===== config.mk =====
export PLATFORM = ihp-sg13g2
export DESIGN_NAME = tlp_fifo_flat
export DESIGN_NICKNAME = d
export VERILOG_FILES = /design/src/rtl/tlp_fifo_pkg.sv /design/src/rtl/tlp_fifo_if.sv /design/src/rtl/tlp_fifo_mem.sv /design/src/rtl/tlp_fifo.sv /design/src/flat_wrapper.sv
export SDC_FILE = /design/constraint.sdc
export NUM_CORES = 1
export LEC_CHECK = 0
export BUFFER_PORTS_ARGS = -buffer_cell sg13g2_buf_2
export CAP_MARGIN = 5
export CELL_PAD_IN_SITES_DETAIL_PLACEMENT = 0
export CELL_PAD_IN_SITES_GLOBAL_PLACEMENT = 1
export CORE_UTILIZATION = 30
export DETAILED_ROUTE_END_ITERATION = 10
export PLACE_DENSITY_LB_ADDON = 0.1
export SYNTH_ARGS = -nofsm -noshare
export SYNTH_HDL_FRONTEND = slang
export SYNTH_SLANG_ARGS = --single-unit

===== constraint.sdc =====
create_clock -name clk -period 1.6 [get_ports clk]
set_input_delay 0 -clock clk [delete_from_list [all_inputs] [get_ports clk]]
set_output_delay 0 -clock clk [all_outputs]
set_load 0.02 [all_outputs]

===== src/rtl/tlp_fifo_pkg.sv =====
// Shared TLP defines: default FIFO geometry and reset thresholds, used by the
// flow-control FSM, the TLP muxes and the FIFO itself.
package tlp_fifo_pkg;

   localparam int TLP_DATA_WIDTH = 6;
   localparam int TLP_ADDR_WIDTH = 2;

   // Almost-empty threshold loaded by reset.
   localparam int TLP_AE_RESET   = 1;

   // Almost-full threshold loaded by reset: one below depth.
   function automatic int tlp_af_reset(input int addr_width);
      return (1 << addr_width) - 1;
   endfunction

endpackage


===== src/rtl/tlp_fifo_if.sv =====
// FIFO bus between the flow-control FSM (master) and a TLP FIFO (slave):
// control strobes, thresholds, write/read handshakes and status flags.
interface tlp_fifo_if
   import tlp_fifo_pkg::*;
#(
   parameter int DATA_WIDTH = TLP_DATA_WIDTH,
   parameter int ADDR_WIDTH = TLP_ADDR_WIDTH
);
   logic                  init;
   logic [ADDR_WIDTH:0]   umbral_af;
   logic [ADDR_WIDTH:0]   umbral_ae;
   logic                  push;
   logic [DATA_WIDTH-1:0] data_in;
   logic                  pop;
   logic [DATA_WIDTH-1:0] data_out;
   logic                  valid_out;
   logic                  full;
   logic                  empty;
   logic                  almost_full;
   logic                  almost_empty;
   logic                  error;
   logic [ADDR_WIDTH:0]   count;

   modport master (
      output init, umbral_af, umbral_ae, push, data_in, pop,
      input  data_out, valid_out, full, empty, almost_full, almost_empty,
             error, count
   );

   modport slave (
      input  init, umbral_af, umbral_ae, push, data_in, pop,
      output data_out, valid_out, full, empty, almost_full, almost_empty,
             error, count
   );
endinterface


===== src/rtl/tlp_fifo_mem.sv =====
// Storage array for tlp_fifo: DEPTH x DATA_WIDTH registers with a synchronous
// write port and an address-indexed read port.
module fifo_mem
   import tlp_fifo_pkg::*;
#(
   parameter int DATA_WIDTH = TLP_DATA_WIDTH,
   parameter int ADDR_WIDTH = TLP_ADDR_WIDTH
) (
   input  logic                  clk,
   input  logic                  i_we,
   input  logic [ADDR_WIDTH-1:0] i_waddr,
   input  logic [DATA_WIDTH-1:0] i_wdata,
   input  logic [ADDR_WIDTH-1:0] i_raddr,
   output logic [DATA_WIDTH-1:0] o_rdata
);
   localparam int DEPTH = 1 << ADDR_WIDTH;

   logic [DATA_WIDTH-1:0] r_mem [DEPTH];

   // NOTE: the array has no reset; occupancy lives in the pointers and count,
   // so stale words are never observable and a reset tree here would be waste.
   always_ff @(posedge clk) begin
      if (i_we) r_mem[i_waddr] <= i_wdata;
   end

   assign o_rdata = r_mem[i_raddr];

endmodule


===== src/rtl/tlp_fifo.sv =====
// TLP FIFO: pointers, occupancy, programmable almost-full/empty flags and a
// sticky overflow/underflow flag around a fifo_mem array; 1-cycle pop latency.
module tlp_fifo
   import tlp_fifo_pkg::*;
#(
   parameter int DATA_WIDTH = TLP_DATA_WIDTH,
   parameter int ADDR_WIDTH = TLP_ADDR_WIDTH
) (
   input logic       clk,
   input logic       reset,
   tlp_fifo_if.slave bus
);
   localparam int                DEPTH  = 1 << ADDR_WIDTH;
   localparam int                CNT_W  = ADDR_WIDTH + 1;
   localparam logic [CNT_W-1:0]  AF_RST = CNT_W'(tlp_af_reset(ADDR_WIDTH));
   localparam logic [CNT_W-1:0]  AE_RST = CNT_W'(TLP_AE_RESET);

   logic [ADDR_WIDTH-1:0] r_wr_ptr;
   logic [ADDR_WIDTH-1:0] r_rd_ptr;
   logic [CNT_W-1:0]      r_count;
   logic [CNT_W-1:0]      r_af;
   logic [CNT_W-1:0]      r_ae;
   logic [DATA_WIDTH-1:0] r_data_out;
   logic                  r_valid_out;
   logic                  r_error;

   logic                  w_full;
   logic                  w_empty;
   logic                  w_push_ok;
   logic                  w_pop_ok;
   logic                  w_reject;
   logic [DATA_WIDTH-1:0] w_rdata;

   assign w_full    = (r_count == CNT_W'(DEPTH));
   assign w_empty   = (r_count == '0);
   // Acceptance is judged on the pre-edge count, so push+pop on a full FIFO
   // drains one word and push+pop on an empty FIFO stores one word.
   assign w_push_ok = bus.push & ~w_full  & ~bus.init;
   assign w_pop_ok  = bus.pop  & ~w_empty & ~bus.init;
   assign w_reject  = ~bus.init & ((bus.push & w_full) | (bus.pop & w_empty));

   fifo_mem #(
      .DATA_WIDTH (DATA_WIDTH),
      .ADDR_WIDTH (ADDR_WIDTH)
   ) u_mem (
      .clk     (clk),
      .i_we    (w_push_ok),
      .i_waddr (r_wr_ptr),
      .i_wdata (bus.data_in),
      .i_raddr (r_rd_ptr),
      .o_rdata (w_rdata)
   );

   // NOTE: all state here updates with non-blocking assignments so every
   // register sees the same pre-edge values regardless of statement order.
   always_ff @(posedge clk or posedge reset) begin
      if (reset) begin
         r_wr_ptr    <= '0;
         r_rd_ptr    <= '0;
         r_count     <= '0;
         r_af        <= AF_RST;
         r_ae        <= AE_RST;
         r_data_out  <= '0;
         r_valid_out <= 1'b0;
         r_error     <= 1'b0;
      end else if (bus.init) begin
         r_wr_ptr    <= '0;
         r_rd_ptr    <= '0;
         r_count     <= '0;
         r_af        <= bus.umbral_af;
         r_ae        <= bus.umbral_ae;
         r_valid_out <= 1'b0;
         r_error     <= 1'b0;
      end else begin
         if (w_push_ok) r_wr_ptr <= r_wr_ptr + ADDR_WIDTH'(1);
         if (w_pop_ok) begin
            r_rd_ptr   <= r_rd_ptr + ADDR_WIDTH'(1);
            r_data_out <= w_rdata;
         end
         r_valid_out <= w_pop_ok;
         r_count     <= r_count + CNT_W'(w_push_ok) - CNT_W'(w_pop_ok);
         if (w_reject) r_error <= 1'b1;
      end
   end

   assign bus.data_out     = r_data_out;
   assign bus.valid_out    = r_valid_out;
   assign bus.count        = r_count;
   assign bus.error        = r_error;
   assign bus.full         = w_full;
   assign bus.empty        = w_empty;
   assign bus.almost_full  = (r_count >= r_af);
   assign bus.almost_empty = (r_count <= r_ae);

endmodule


===== src/flat_wrapper.sv =====
// flat-port wrapper written by rule: the top's interface ports become plain ports
module tlp_fifo_flat import tlp_fifo_pkg::*;
#(
   parameter int DATA_WIDTH = TLP_DATA_WIDTH,
   parameter int ADDR_WIDTH = TLP_ADDR_WIDTH
)
  (clk, reset, bus_init, bus_umbral_af, bus_umbral_ae, bus_push, bus_data_in, bus_pop, bus_data_out, bus_valid_out, bus_full, bus_empty, bus_almost_full, bus_almost_empty, bus_error, bus_count);
  tlp_fifo_if #(.DATA_WIDTH(DATA_WIDTH), .ADDR_WIDTH(ADDR_WIDTH)) bus_i ();
  input logic clk;
  input logic reset;
  input wire logic [$bits(bus_i.init)-1:0] bus_init;
  input wire logic [$bits(bus_i.umbral_af)-1:0] bus_umbral_af;
  input wire logic [$bits(bus_i.umbral_ae)-1:0] bus_umbral_ae;
  input wire logic [$bits(bus_i.push)-1:0] bus_push;
  input wire logic [$bits(bus_i.data_in)-1:0] bus_data_in;
  input wire logic [$bits(bus_i.pop)-1:0] bus_pop;
  output wire logic [$bits(bus_i.data_out)-1:0] bus_data_out;
  output wire logic [$bits(bus_i.valid_out)-1:0] bus_valid_out;
  output wire logic [$bits(bus_i.full)-1:0] bus_full;
  output wire logic [$bits(bus_i.empty)-1:0] bus_empty;
  output wire logic [$bits(bus_i.almost_full)-1:0] bus_almost_full;
  output wire logic [$bits(bus_i.almost_empty)-1:0] bus_almost_empty;
  output wire logic [$bits(bus_i.error)-1:0] bus_error;
  output wire logic [$bits(bus_i.count)-1:0] bus_count;
  assign bus_i.init = bus_init;
  assign bus_i.umbral_af = bus_umbral_af;
  assign bus_i.umbral_ae = bus_umbral_ae;
  assign bus_i.push = bus_push;
  assign bus_i.data_in = bus_data_in;
  assign bus_i.pop = bus_pop;
  assign bus_data_out = bus_i.data_out;
  assign bus_valid_out = bus_i.valid_out;
  assign bus_full = bus_i.full;
  assign bus_empty = bus_i.empty;
  assign bus_almost_full = bus_i.almost_full;
  assign bus_almost_empty = bus_i.almost_empty;
  assign bus_error = bus_i.error;
  assign bus_count = bus_i.count;
  tlp_fifo #(.DATA_WIDTH(DATA_WIDTH), .ADDR_WIDTH(ADDR_WIDTH)) u_core (.clk(clk), .reset(reset), .bus(bus_i));
endmodule

===== ihp-sg13g2_excerpts/config.mk =====
# Excerpt of ihp-sg13g2/config.mk
# The design's config.mk overrides what is set with ?=.
export DONT_USE_CELLS += \
sg13g2_lgcp_1 \
sg13g2_sighold \
sg13g2_slgcp_1 \
sg13g2_dfrbp_2
export CORE_MARGIN ?= 17.5
export PLACE_DENSITY ?= 0.65
export MIN_ROUTING_LAYER    ?= Metal2
export MAX_ROUTING_LAYER    ?= Metal5

===== ihp-sg13g2_excerpts/tech.lef =====
# Excerpt of ihp-sg13g2/lef/sg13g2_tech.lef
LAYER Metal1
  TYPE ROUTING ;
  DIRECTION HORIZONTAL ;
  PITCH 0.42 ;
  WIDTH 0.16 ;
END Metal1
LAYER Metal2
  TYPE ROUTING ;
  DIRECTION VERTICAL ;
  PITCH 0.48 ;
  WIDTH 0.20 ;
END Metal2
LAYER Metal3
  TYPE ROUTING ;
  DIRECTION HORIZONTAL ;
  PITCH 0.42 ;
  WIDTH 0.20 ;
END Metal3
LAYER Metal4
  TYPE ROUTING ;
  DIRECTION VERTICAL ;
  PITCH 0.48 ;
  WIDTH 0.20 ;
END Metal4
LAYER Metal5
  TYPE ROUTING ;
  DIRECTION HORIZONTAL ;
  PITCH 0.42 ;
  WIDTH 0.20 ;
END Metal5
# Excerpt of ihp-sg13g2/lef/sg13g2_stdcell.lef
SITE CoreSite
  CLASS CORE ;
  SIZE 0.48 BY 3.78 ;
END CoreSite

===== ihp-sg13g2_excerpts/setRC.tcl =====
# Excerpt of ihp-sg13g2/setRC.tcl
# kohm/um and pF/um, for estimates until the routed wires are extracted.
set_layer_rc -layer Metal2 -resistance 2.53519E-03 -capacitance 1.69121E-04
set_layer_rc -layer Metal3 -resistance 1.54329E-03 -capacitance 1.82832E-04
set_layer_rc -layer Metal4 -resistance 6.31424E-04 -capacitance 1.66454E-04
set_layer_rc -layer Metal5 -resistance 6.84051E-04 -capacitance 8.57431E-05
set_wire_rc -signal -resistance 2.07259E-03 -capacitance 1.73072E-04
set_wire_rc -clock -resistance 2.48603E-03 -capacitance 1.44812E-04

===== ihp-sg13g2_excerpts/cells.lib =====
/* An excerpt, not the whole library; the values are those that the flow read. It holds, for a
   selection of cell families, the type with the most instances after synthesis of the first run.
   Some cells of the worst setup path after layout of the first run are included. Delay tables are
   given for some arcs of that path. Further tables are examples, with their first few index points
   only. Other cells, attributes and tables are omitted. */
/* ihp-sg13g2/lib/sg13g2_stdcell_typ_1p20V_25C.lib */
library (sg13g2_stdcell_typ_1p20V_25C) {
  delay_model : table_lookup;
  capacitive_load_unit (1,pf);
  leakage_power_unit : "1pW";
  time_unit : "1ns";
  voltage_unit : "1V";
  input_threshold_pct_fall : 50;
  input_threshold_pct_rise : 50;
  nom_temperature : 25;
  nom_voltage : 1.2;
  output_threshold_pct_fall : 50;
  output_threshold_pct_rise : 50;
  slew_lower_threshold_pct_fall : 20;
  slew_lower_threshold_pct_rise : 20;
  slew_upper_threshold_pct_fall : 80;
  slew_upper_threshold_pct_rise : 80;
  operating_conditions (sg13g2_stdcell_typ_1p20V_25C) {
    process : 1;
    temperature : 25;
    voltage : 1.2;
  }
  lu_table_template (TIMING_DELAY_7x7ds1) {
    variable_1 : input_net_transition;
    variable_2 : total_output_net_capacitance;
  }
  power_lut_template (passive_POWER_7x1ds1) {
    variable_1 : input_transition_time;
  }
  cell (sg13g2_a21oi_1) {
    area : 9.072;
    cell_leakage_power : 114.477;
    pin (Y) {
      direction : "output";
      function : "!((A1*A2)+B1)";
      timing () {
        related_pin : "A2";
        timing_sense : negative_unate;
        timing_type : combinational;
        cell_rise (TIMING_DELAY_7x7ds1) {
          index_1 ("0.0186, 0.0966, 0.174, 0.3294, 0.6408, 1.263, 2.5074");
          index_2 ("0.001, 0.0234, 0.039, 0.0648, 0.108, 0.18, 0.3");
          values ( \
            "0.0549455, 0.186451, 0.276798, 0.42621, 0.675843, 1.09195, 1.7847", \
            "0.0831245, 0.219637, 0.310125, 0.459486, 0.709508, 1.12567, 1.81979", \
            "0.100136, 0.247476, 0.338835, 0.488364, 0.738427, 1.15533, 1.84734", \
            "0.12236, 0.296557, 0.393826, 0.546295, 0.796906, 1.21322, 1.90683", \
            "0.149599, 0.375366, 0.487611, 0.654506, 0.914106, 1.33362, 2.02739", \
            "0.180584, 0.486707, 0.627909, 0.826543, 1.11728, 1.56075, 2.26428", \
            "0.221985, 0.635455, 0.826465, 1.08257, 1.43728, 1.94731, 2.70578" \
          );
        }
      }
    }
    pin (A1) {
      direction : "input";
      capacitance : 0.00301392;
    }
    pin (A2) {
      direction : "input";
      capacitance : 0.00304949;
    }
    pin (B1) {
      direction : "input";
      capacitance : 0.00287829;
    }
  }
  cell (sg13g2_dfrbpq_1) {
    area : 48.9888;
    cell_leakage_power : 510.516;
    pin (Q) {
      direction : "output";
      function : "IQ";
    }
    pin (CLK) {
      direction : "input";
      capacitance : 0.00276968;
      internal_power () {
        rise_power (passive_POWER_7x1ds1) {
          index_1 ("0.0186, 0.0966");
          values ( \
            "0.0110468, 0.0106605" \
          );
        }
      }
    }
    pin (D) {
      direction : "input";
      capacitance : 0.00141962;
    }
    pin (RESET_B) {
      direction : "input";
      capacitance : 0.00508666;
    }
    ff (IQ,IQN) {
      clear : "RESET_B'";
      clocked_on : "CLK";
      next_state : "D";
    }
  }
  cell (sg13g2_mux2_1) {
    area : 18.144;
    cell_leakage_power : 246.339;
    pin (X) {
      direction : "output";
      function : "(!S*A0)+(S*A1)";
    }
    pin (A0) {
      direction : "input";
      capacitance : 0.00278055;
    }
    pin (A1) {
      direction : "input";
      capacitance : 0.00288461;
    }
    pin (S) {
      direction : "input";
      capacitance : 0.00505031;
    }
  }
  cell (sg13g2_nand4_1) {
    area : 10.8864;
    pin (Y) {
      direction : "output";
      function : "!(A*B*C*D)";
      timing () {
        related_pin : "D";
        timing_sense : negative_unate;
        timing_type : combinational;
        cell_fall (TIMING_DELAY_7x7ds1) {
          index_1 ("0.0186, 0.0966, 0.174, 0.3294, 0.6408, 1.263, 2.5074");
          index_2 ("0.001, 0.0234, 0.039, 0.0648, 0.108, 0.18, 0.3");
          values ( \
            "0.0829563, 0.26089, 0.383439, 0.585524, 0.924268, 1.4886, 2.429", \
            "0.108794, 0.289985, 0.412895, 0.615797, 0.954387, 1.51909, 2.45905", \
            "0.1265, 0.313436, 0.436884, 0.639755, 0.978807, 1.54337, 2.48389", \
            "0.15249, 0.354015, 0.480567, 0.684932, 1.02435, 1.58912, 2.53059", \
            "0.187634, 0.422377, 0.557601, 0.77073, 1.11463, 1.68012, 2.62139", \
            "0.228723, 0.531543, 0.685669, 0.918641, 1.28188, 1.86062, 2.80524", \
            "0.284925, 0.693449, 0.885356, 1.15815, 1.56272, 2.18255, 3.1595" \
          );
        }
      }
    }
    pin (A) {
      direction : "input";
      capacitance : 0.00287103;
    }
    pin (B) {
      direction : "input";
      capacitance : 0.00301034;
    }
    pin (C) {
      direction : "input";
      capacitance : 0.00302907;
    }
    pin (D) {
      direction : "input";
      capacitance : 0.00299934;
    }
  }
  cell (sg13g2_nor2_1) {
    area : 7.2576;
    cell_leakage_power : 82.9235;
    pin (Y) {
      direction : "output";
      function : "!(A+B)";
    }
    pin (A) {
      direction : "input";
      capacitance : 0.00304068;
    }
    pin (B) {
      direction : "input";
      capacitance : 0.00291906;
    }
  }
}

; ---- The excerpt's cells in the synthesized netlist of the first run
[synth_cells_by_type]
columns = lib_cell, count, area_um2
row1 = dfrbpq_1, 45, 2204.5
row2 = mux2_1, 32, 580.6
row3 = a21oi_1, 13, 117.9
row4 = nor2_1, 10, 72.6
row5 = nand4_1, 2, 21.8
row6 = other types (24), 65, 825.6
row7 = all cells, 167, 3822.9

; ---- Cell delays on the worst setup path of the routed design of the first run
; Extracted parasitics: loads include the wires, and delays are computed at the effective capacitance, not at the whole load.
[layout_path_start]
path_kind = reg2reg
launch_clk_at_ns = 0.2348
[layout_path_arcs]
columns = lib_cell, arc, edges, wire_delay_in_ns, input_transition_ns, fanout, output_load_pF, arc_delay_ns
row1 = dfrbpq_1, CLK to Q, rise to rise, 0.0000, 0.0497, 7, 0.0313, 0.2587
row2 = nor2_2, B to Y, rise to fall, 0.0003, 0.1325, 5, 0.0208, 0.0922
row3 = a21oi_1, A2 to Y, fall to rise, 0.0004, 0.0658, 2, 0.0102, 0.1269
row4 = nand4_1, D to Y, rise to fall, 0.0001, 0.1100, 6, 0.0485, 0.4913
row5 = mux2_1, S to X, fall to rise, 0.0007, 0.5428, 1, 0.0027, 0.2322
[layout_capture]
arrival_time_ns = 1.4376
required_time_ns = 1.7136
setup_slack_ns = 0.2761

==> results_dict.tcl, run 1 <==
set metrics [dict create \
    status "finished clean" \
    die_y_um 147.9 \
    required_ns 1.71 \
    fin_tns_setup_ns 0 \
    cp_max_fo 7 \
    start_kind "flip-flop" \
    post-route-util_pct 37.14 \
    cts_root_buf "buf_4" \
    gp_congestion 0.4625 \
    synth.most_common_cell "dfrbpq_1" \
    multi_input_area_um2 1437 \
    grt_pass1_wl_um 10420 \
    cellLeakagePower_uw 0.5091 \
    rsz0062_at_grt "no" \
    drc 0 \
    grt_max_degree 9 \
    cts.sinks 45 \
    fin_nets 261 \
    cts.clk_slew.worst_paths_ns 0.05 \
    diodes 0 \
    avgSynthCellArea_um2 22.89 \
    reg2reg_from "u_core.bus.count[0]$_DFF_PP0_" \
    setup_violations 0 \
    core-area_um2 12310 \
    hpwlAfterDp_um 4945 \
    rows 29 \
    drv_cap 0 \
    synth_top_area_share_pct 57.66 \
    htree_levels 3 \
    ir_drop_mv 5.206 \
    n_tap_cell 0 \
    cts_buffer_depth 2 \
    syn_to_final_growth_pct 19.60 \
    via_per_inst 5.833 \
    synthTopCellsByArea "dfrbpq_1 58%, mux2_1 15%, mux4_1 6.0%" \
    routedWlPerCell_um 27.16 \
    fin_skew_ns 0.006297 \
    drive_gt1_share_pct 17.96 \
    fmax_mhz 755.3 \
    worstHoldStart "bus_pop" \
    yosysSeqAreaShare_pct 57.66 \
    finalCriticalPeriod_ns 1.324 \
    grt_usage_pct 4.488 \
    dr.pass1.iters 4 \
    drv_fanout 0 \
    grt-ovfl-total 0 \
    ios 32 \
    worstPathArrival_ns 1.44 \
    startpoint "u_core.bus.count[0]$_DFF_PP0_" \
    antenna_left 0 \
    grt_pass1_vias 1557 \
    min_path_type "in2reg" \
    ys.flop_type "dfrbpq_1" \
    synth_top_area_cell "dfrbpq_1" \
    wl_um 6653 \
    register_area_um2 2205 \
    endpoint_kind "flip-flop" \
    hold_viol_final 0 \
    cts_buffers 9 \
    critical_path_class "reg2reg" \
    netlist_instances 167 \
    cts_tree "built" \
    max_slew_margin_pct 78.35 \
    yosys_warnings 1 \
    start_util_pct 31.05 \
    slew_viol_final 0 \
    power_density_nw_per_um2 624.0 \
    die_x_um 147.9 \
    clock_latency_ns 0.23 \
    antenna_found_initial 0 \
    worst_pin_slew_ns 0.5428 \
    period_share_pct 82.74 \
    io_buffers 31 \
    synth_seq_cells 45 \
    dieArea_um2 21870 \
    syn_area_um2 3823 \
    synth_cell_type_count 29 \
    routed-via-count 1429 \
    drt_iter0_markers 111 \
    n_fill_cell 770 \
    netlist_top_cells_count "45 x dfrbpq_1, 32 x mux2_1, 13 x a21oi_1" \
]
## cell usage in the layout (no fill, tap or decap), drive strengths merged
cell type and n:
mux4 6, xnor2 4, nand2b 2, or3 1
nor2 11, inv 11, dfrbpq 45, nand3b 1
a221oi 2, nand3 1, o21ai 9, nand4 2
nand2 5, or4 1, nor4 2, mux2 32
a21oi 13, dlygate4sd3 13, nor2b 3, tiehi 24
buf 50, nor3 5, and2 2
## report_power, final
part           switching (uW)  internal, uW
sequential               97.4          1870
clock                     251           212
combinational             168           252
## critical path: stages (launching register included)
cell and delay [ns]:
dfrbpq_1 0.26, nor2_2 0.09, a21oi_1 0.13, nand4_1 0.49
mux2_1 0.23
## area by class of cell
type / count / area share (%)
multi-input combinational: 102 / 31.43
sequential: 45 / 48.21
clock buffer: 9 / 2.857
clock inverter: 3 / 0.3571
timing repair buffer: 54 / 12.38
tie: 24 / 3.810
inverter: 8 / 0.9524
## per-stage QoR
stage | hold slack, ns | cells | setup slack [ns] | total power (uW) | cell area [um^2]
floorplan | 0.07661 | 190 | 0.4306 | 2251 | 3990
global placement | 0.1444 | 220 | 0.3303 | 2398 | 4213
detailed placement | 0.1485 | 220 | 0.2943 | 2404 | 4213
CTS | 0.03305 | 245 | 0.2666 | 2892 | 4572
global route | 0.03707 | 245 | 0.1713 | 2991 | 4572
finish | 0.04387 | 245 | 0.2761 | 2853 | 4572
## logic make-up after synthesis
| family | count (synthesis) | synth area share (%) |
|---|---|---|
| AOI/OAI and AO/OA | 24 | 5.980 |
| xor gates and xnor gates | 4 | 1.519 |
| buffers and inverters | 19 | 4.556 |
| DFF | 45 | 57.66 |
| muxes | 38 | 21.17 |
| other | 1 | 0.1898 |
| and+or+nand+nor | 36 | 8.923 |
## final timing paths
path	end	slack (ns)	cells past startpoint
min reg2reg	u_core.bus.error$_DFFE_PP0P_	0.30	2
min in group asynchronous	u_core.r_ae[2]$_DFFE_PP0P_	0.12	2
max in group asynchronous	u_core.bus.data_out[4]$_DFFE_PP0P_	1.16	3
min	u_core.bus.count[0]$_DFF_PP0_	0.04	3
max reg2reg	u_core.u_mem.r_mem[3][5]$_DFFE_PP_	0.28	4
max	u_core.u_mem.r_mem[3][5]$_DFFE_PP_	0.28	4
## state kept, by name, summed over array words and instances (netlist names)
register              flops
u_core.bus.count          3
u_core.bus.data_out       6
u_core.bus.error          1
u_core.bus.valid_out      1
u_core.r_ae               3
u_core.r_af               3
u_core.r_rd_ptr           2
u_core.r_wr_ptr           2
u_core.u_mem.r_mem       24
## layer usage
metal	routed length, um	GRT usage, %
Metal5	0	0
Metal4	145	0.1691
Metal3	3166	7.395
Metal2	3341	10.78
## what timing repair did
item	4_1_cts	5_1_grt
setup buffers	0	0
hold endpoints to repair	33	0
hold buffers	13	0
gates resized for setup	0	0
Note: power is estimated with default switching activity, not from simulation.
==> inputs of run 2 (changes only) <==
Settings changed: ABC_AREA set to 1.
Clock period 1.6 ns to 1.23 ns, I/O delays scaled along.
==> run 2 against run 1 <==
  * Flip-flop and latch count did not move
  * Clock-buffer cell count did not move
  * Final cell count rose by 27%
  * Global-route usage rose by 0.21 points
  * Utilization rose by 0.69 points
==> results_dict.tcl, run 2 <==
set metrics [dict create \
    drc 0 \
    ys.flop_type "dfrbpq_1" \
    max_slew_margin_pct 90.82 \
    fmax_mhz 887.5 \
    place_inst 286 \
    syn_area_um2 3794 \
    post_cts_resized 0 \
    worstPathArrival_ns 1.25 \
    cellLeakagePower_uw 0.4946 \
    avgSynthCellArea_um2 17.09 \
    drive_gt1_share_pct 16.67 \
    antenna_left 0 \
    io_buffers 31 \
    netlist_instances 222 \
    ir_drop_mv 5.805 \
    n_tap_cell 0 \
    largest_reg_flops 24 \
    synth.most_common_cell "o21ai_1" \
    grt_pass1_vias 1809 \
    cts_tree "built" \
    cts.clk_slew.worst_paths_ns 0.05 \
    synth_cell_type_count 26 \
    hold_ws_ns 0.01929 \
    dp_slack_ns 0.1423 \
    fin_skew_ns 0.006550 \
    wl_um 6857 \
    netlist_top_cells_count "48 x o21ai_1, 45 x dfrbpq_1, 34 x nand2_1" \
    yosysSeqAreaShare_pct 58.11 \
    required_ns 1.35 \
    layout_commonest_cell "o21ai_1" \
    finalCriticalPeriod_ns 1.127 \
    yosys_warnings 1 \
    critical_path_class "reg2reg" \
    grt_usage_pct 4.699 \
    synthTopCellsByArea "dfrbpq_1 58%, o21ai_1 11%, nand2_1 6.5%" \
    synth_seq_cells 45 \
    setup_ws_ns 0.1032 \
    r2r_setup_slack_ns 0.10 \
    gp_congestion 0.4540 \
    rsz0062_at_grt "no" \
    hpwlAfterDp_um 5310 \
    via_per_inst 5.292 \
    htree_levels 3 \
    status "finished clean" \
    cp_max_fo 6 \
    slew_viol_final 0 \
    ios 32 \
    rows 29 \
    fin_nets 328 \
    drv_cap 0 \
    grt-ovfl-total 0 \
    start_kind "flip-flop" \
    die_y_um 147.5 \
    startpoint "u_core.bus.count[2]$_DFF_PP0_" \
    setup_violations 0 \
    power_uw 3920 \
    cts_root_buf "buf_4" \
    die_x_um 147.5 \
    antenna_found_initial 0 \
    r2r_cells 6 \
    drv_fanout 0 \
    worst_pin_slew_ns 0.2302 \
    grt_max_degree 9 \
    diodes 0 \
    r2r_end "u_core.bus.error$_DFFE_PP0P_" \
    dr.pass1.iters 4 \
    final_cell_mix "48 x o21ai_1, 45 x dfrbpq_1, 34 x nand2_1, 33 x buf_2" \
    core-area_um2 12260 \
    endpoint_kind "flip-flop" \
    dieArea_um2 21740 \
    routed-via-count 1651 \
    power_density_nw_per_um2 845.2 \
    largest-register "u_core.u_mem.r_mem" \
    min_path_type "in2reg" \
    fin_tns_setup_ns 0 \
    clock_latency_ns 0.24 \
    routedWlPerCell_um 21.98 \
    grt_pass1_wl_um 10970 \
    drt_iter0_markers 75 \
    synth_top_area_cell "dfrbpq_1" \
    syn_to_final_growth_pct 22.24 \
    crit_end "u_core.bus.error$_DFFE_PP0P_" \
    hold_viol_final 0 \
    cts.sinks 45 \
    period_share_pct 91.61 \
    start_util_pct 30.95 \
    cts_buffer_depth 2 \
    synth_top_area_share_pct 58.11 \
    n_fill_cell 799 \
    reg2reg_from "u_core.bus.count[2]$_DFF_PP0_" \
    instances_no_fill 312 \
    cts_buffers 9 \
]
-- run 2: changes by cell type in the layout (fill, tap and decap cells not counted), moves of 6 or more --
cell | previous run | this run
inv_1 | 11 | 24
mux2_1 | 32 | 8
o21ai_1 | 9 | 48
buf_1 | 10 | 17
mux4_1 | 6 | 0
nand2_1 | 5 | 34
-- run 2: power breakdown --
group | switching, uW | internal [uW]
sequential | 132 | 2480
combinational | 388 | 317
clock | 329 | 276
total | 849 | 3070
-- run 2: final cells by class --
type                            instances  area (um^2)  share of cell area, %
Multi-Input combinational cell        143         1321                  28.48
Tie cell                               24        174.2                  3.756
Timing Repair Buffer                   64        651.4                  14.05
Clock inverter                          3        16.33                 0.3521
Clock buffer                            9        130.6                  2.817
Inverter                               24        139.7                  3.013
Sequential cell                        45         2205                  47.54
-- run 2: logic make-up (layout without fill, tap and decap cells) --
logic type / count (synthesis) / in the layout / synth area share (%)
AND/OR/NAND/NOR: 71 / 71 / 15.21
AO/OA/AOI/OAI: 63 / 63 / 15.40
flip-flops: 45 / 45 / 58.11
buffers and inverters: 33 / 100 / 6.887
multiplexers: 8 / 8 / 3.826
other: 1 / 24 / 0.1913
XOR/XNOR: 1 / 1 / 0.3826
-- run 2: repair_timing --
item	4_1_cts	5_1_grt
endpoints found under the setup margin	0	0
hold buffers	11	3
hold endpoints to repair	15	4
setup buffers	0	0
-- run 2: worst min path at each step --
stage	from	end	slack (ns)	cells after the start
2_1_floorplan	bus_umbral_ae[0]	u_core.r_ae[0]$_DFFE_PP1P_	0.08	1
5_1_grt	bus_data_in[1]	u_core.u_mem.r_mem[0][1]$_DFFE_PP_	0.01	3
3_3_place_gp	bus_umbral_af[0]	u_core.r_af[0]$_DFFE_PP1P_	0.14	2
6_report	bus_data_in[1]	u_core.u_mem.r_mem[0][1]$_DFFE_PP_	0.02	3
4_1_cts	bus_data_in[0]	u_core.u_mem.r_mem[2][0]$_DFFE_PP_	0.002	3
3_5_place_dp	bus_umbral_af[1]	u_core.r_af[1]$_DFFE_PP1P_	0.15	2
-- run 2: critical path, cell delays in order (launching register included) --
cell and delay, ns:
dfrbpq_1 0.26, inv_2 0.08, nand2_2 0.06, inv_1 0.05, a221oi_1 0.14, nor2_1 0.05
dlygate4sd3_1 0.38
-- run 2: metal layers --
metal	vias to the layer above	GRT usage (%)	share of wire (%)	wire [um]
Metal1	928	-	-	-
Metal2	721	11.22	53	3646
Metal3	2	7.937	47	3209
Metal4	0	0	0.015	1
Metal5	-	0	0	0
-- run 2: per-stage QoR --
step / cell area [um^2] / utilization, %
floorplan: 3961 / -
global placement: 4262 / 34.76
detailed placement: 4262 / 34.76
CTS: 4589 / 37.43
global route: 4638 / 37.83
finish: 4638 / 37.83
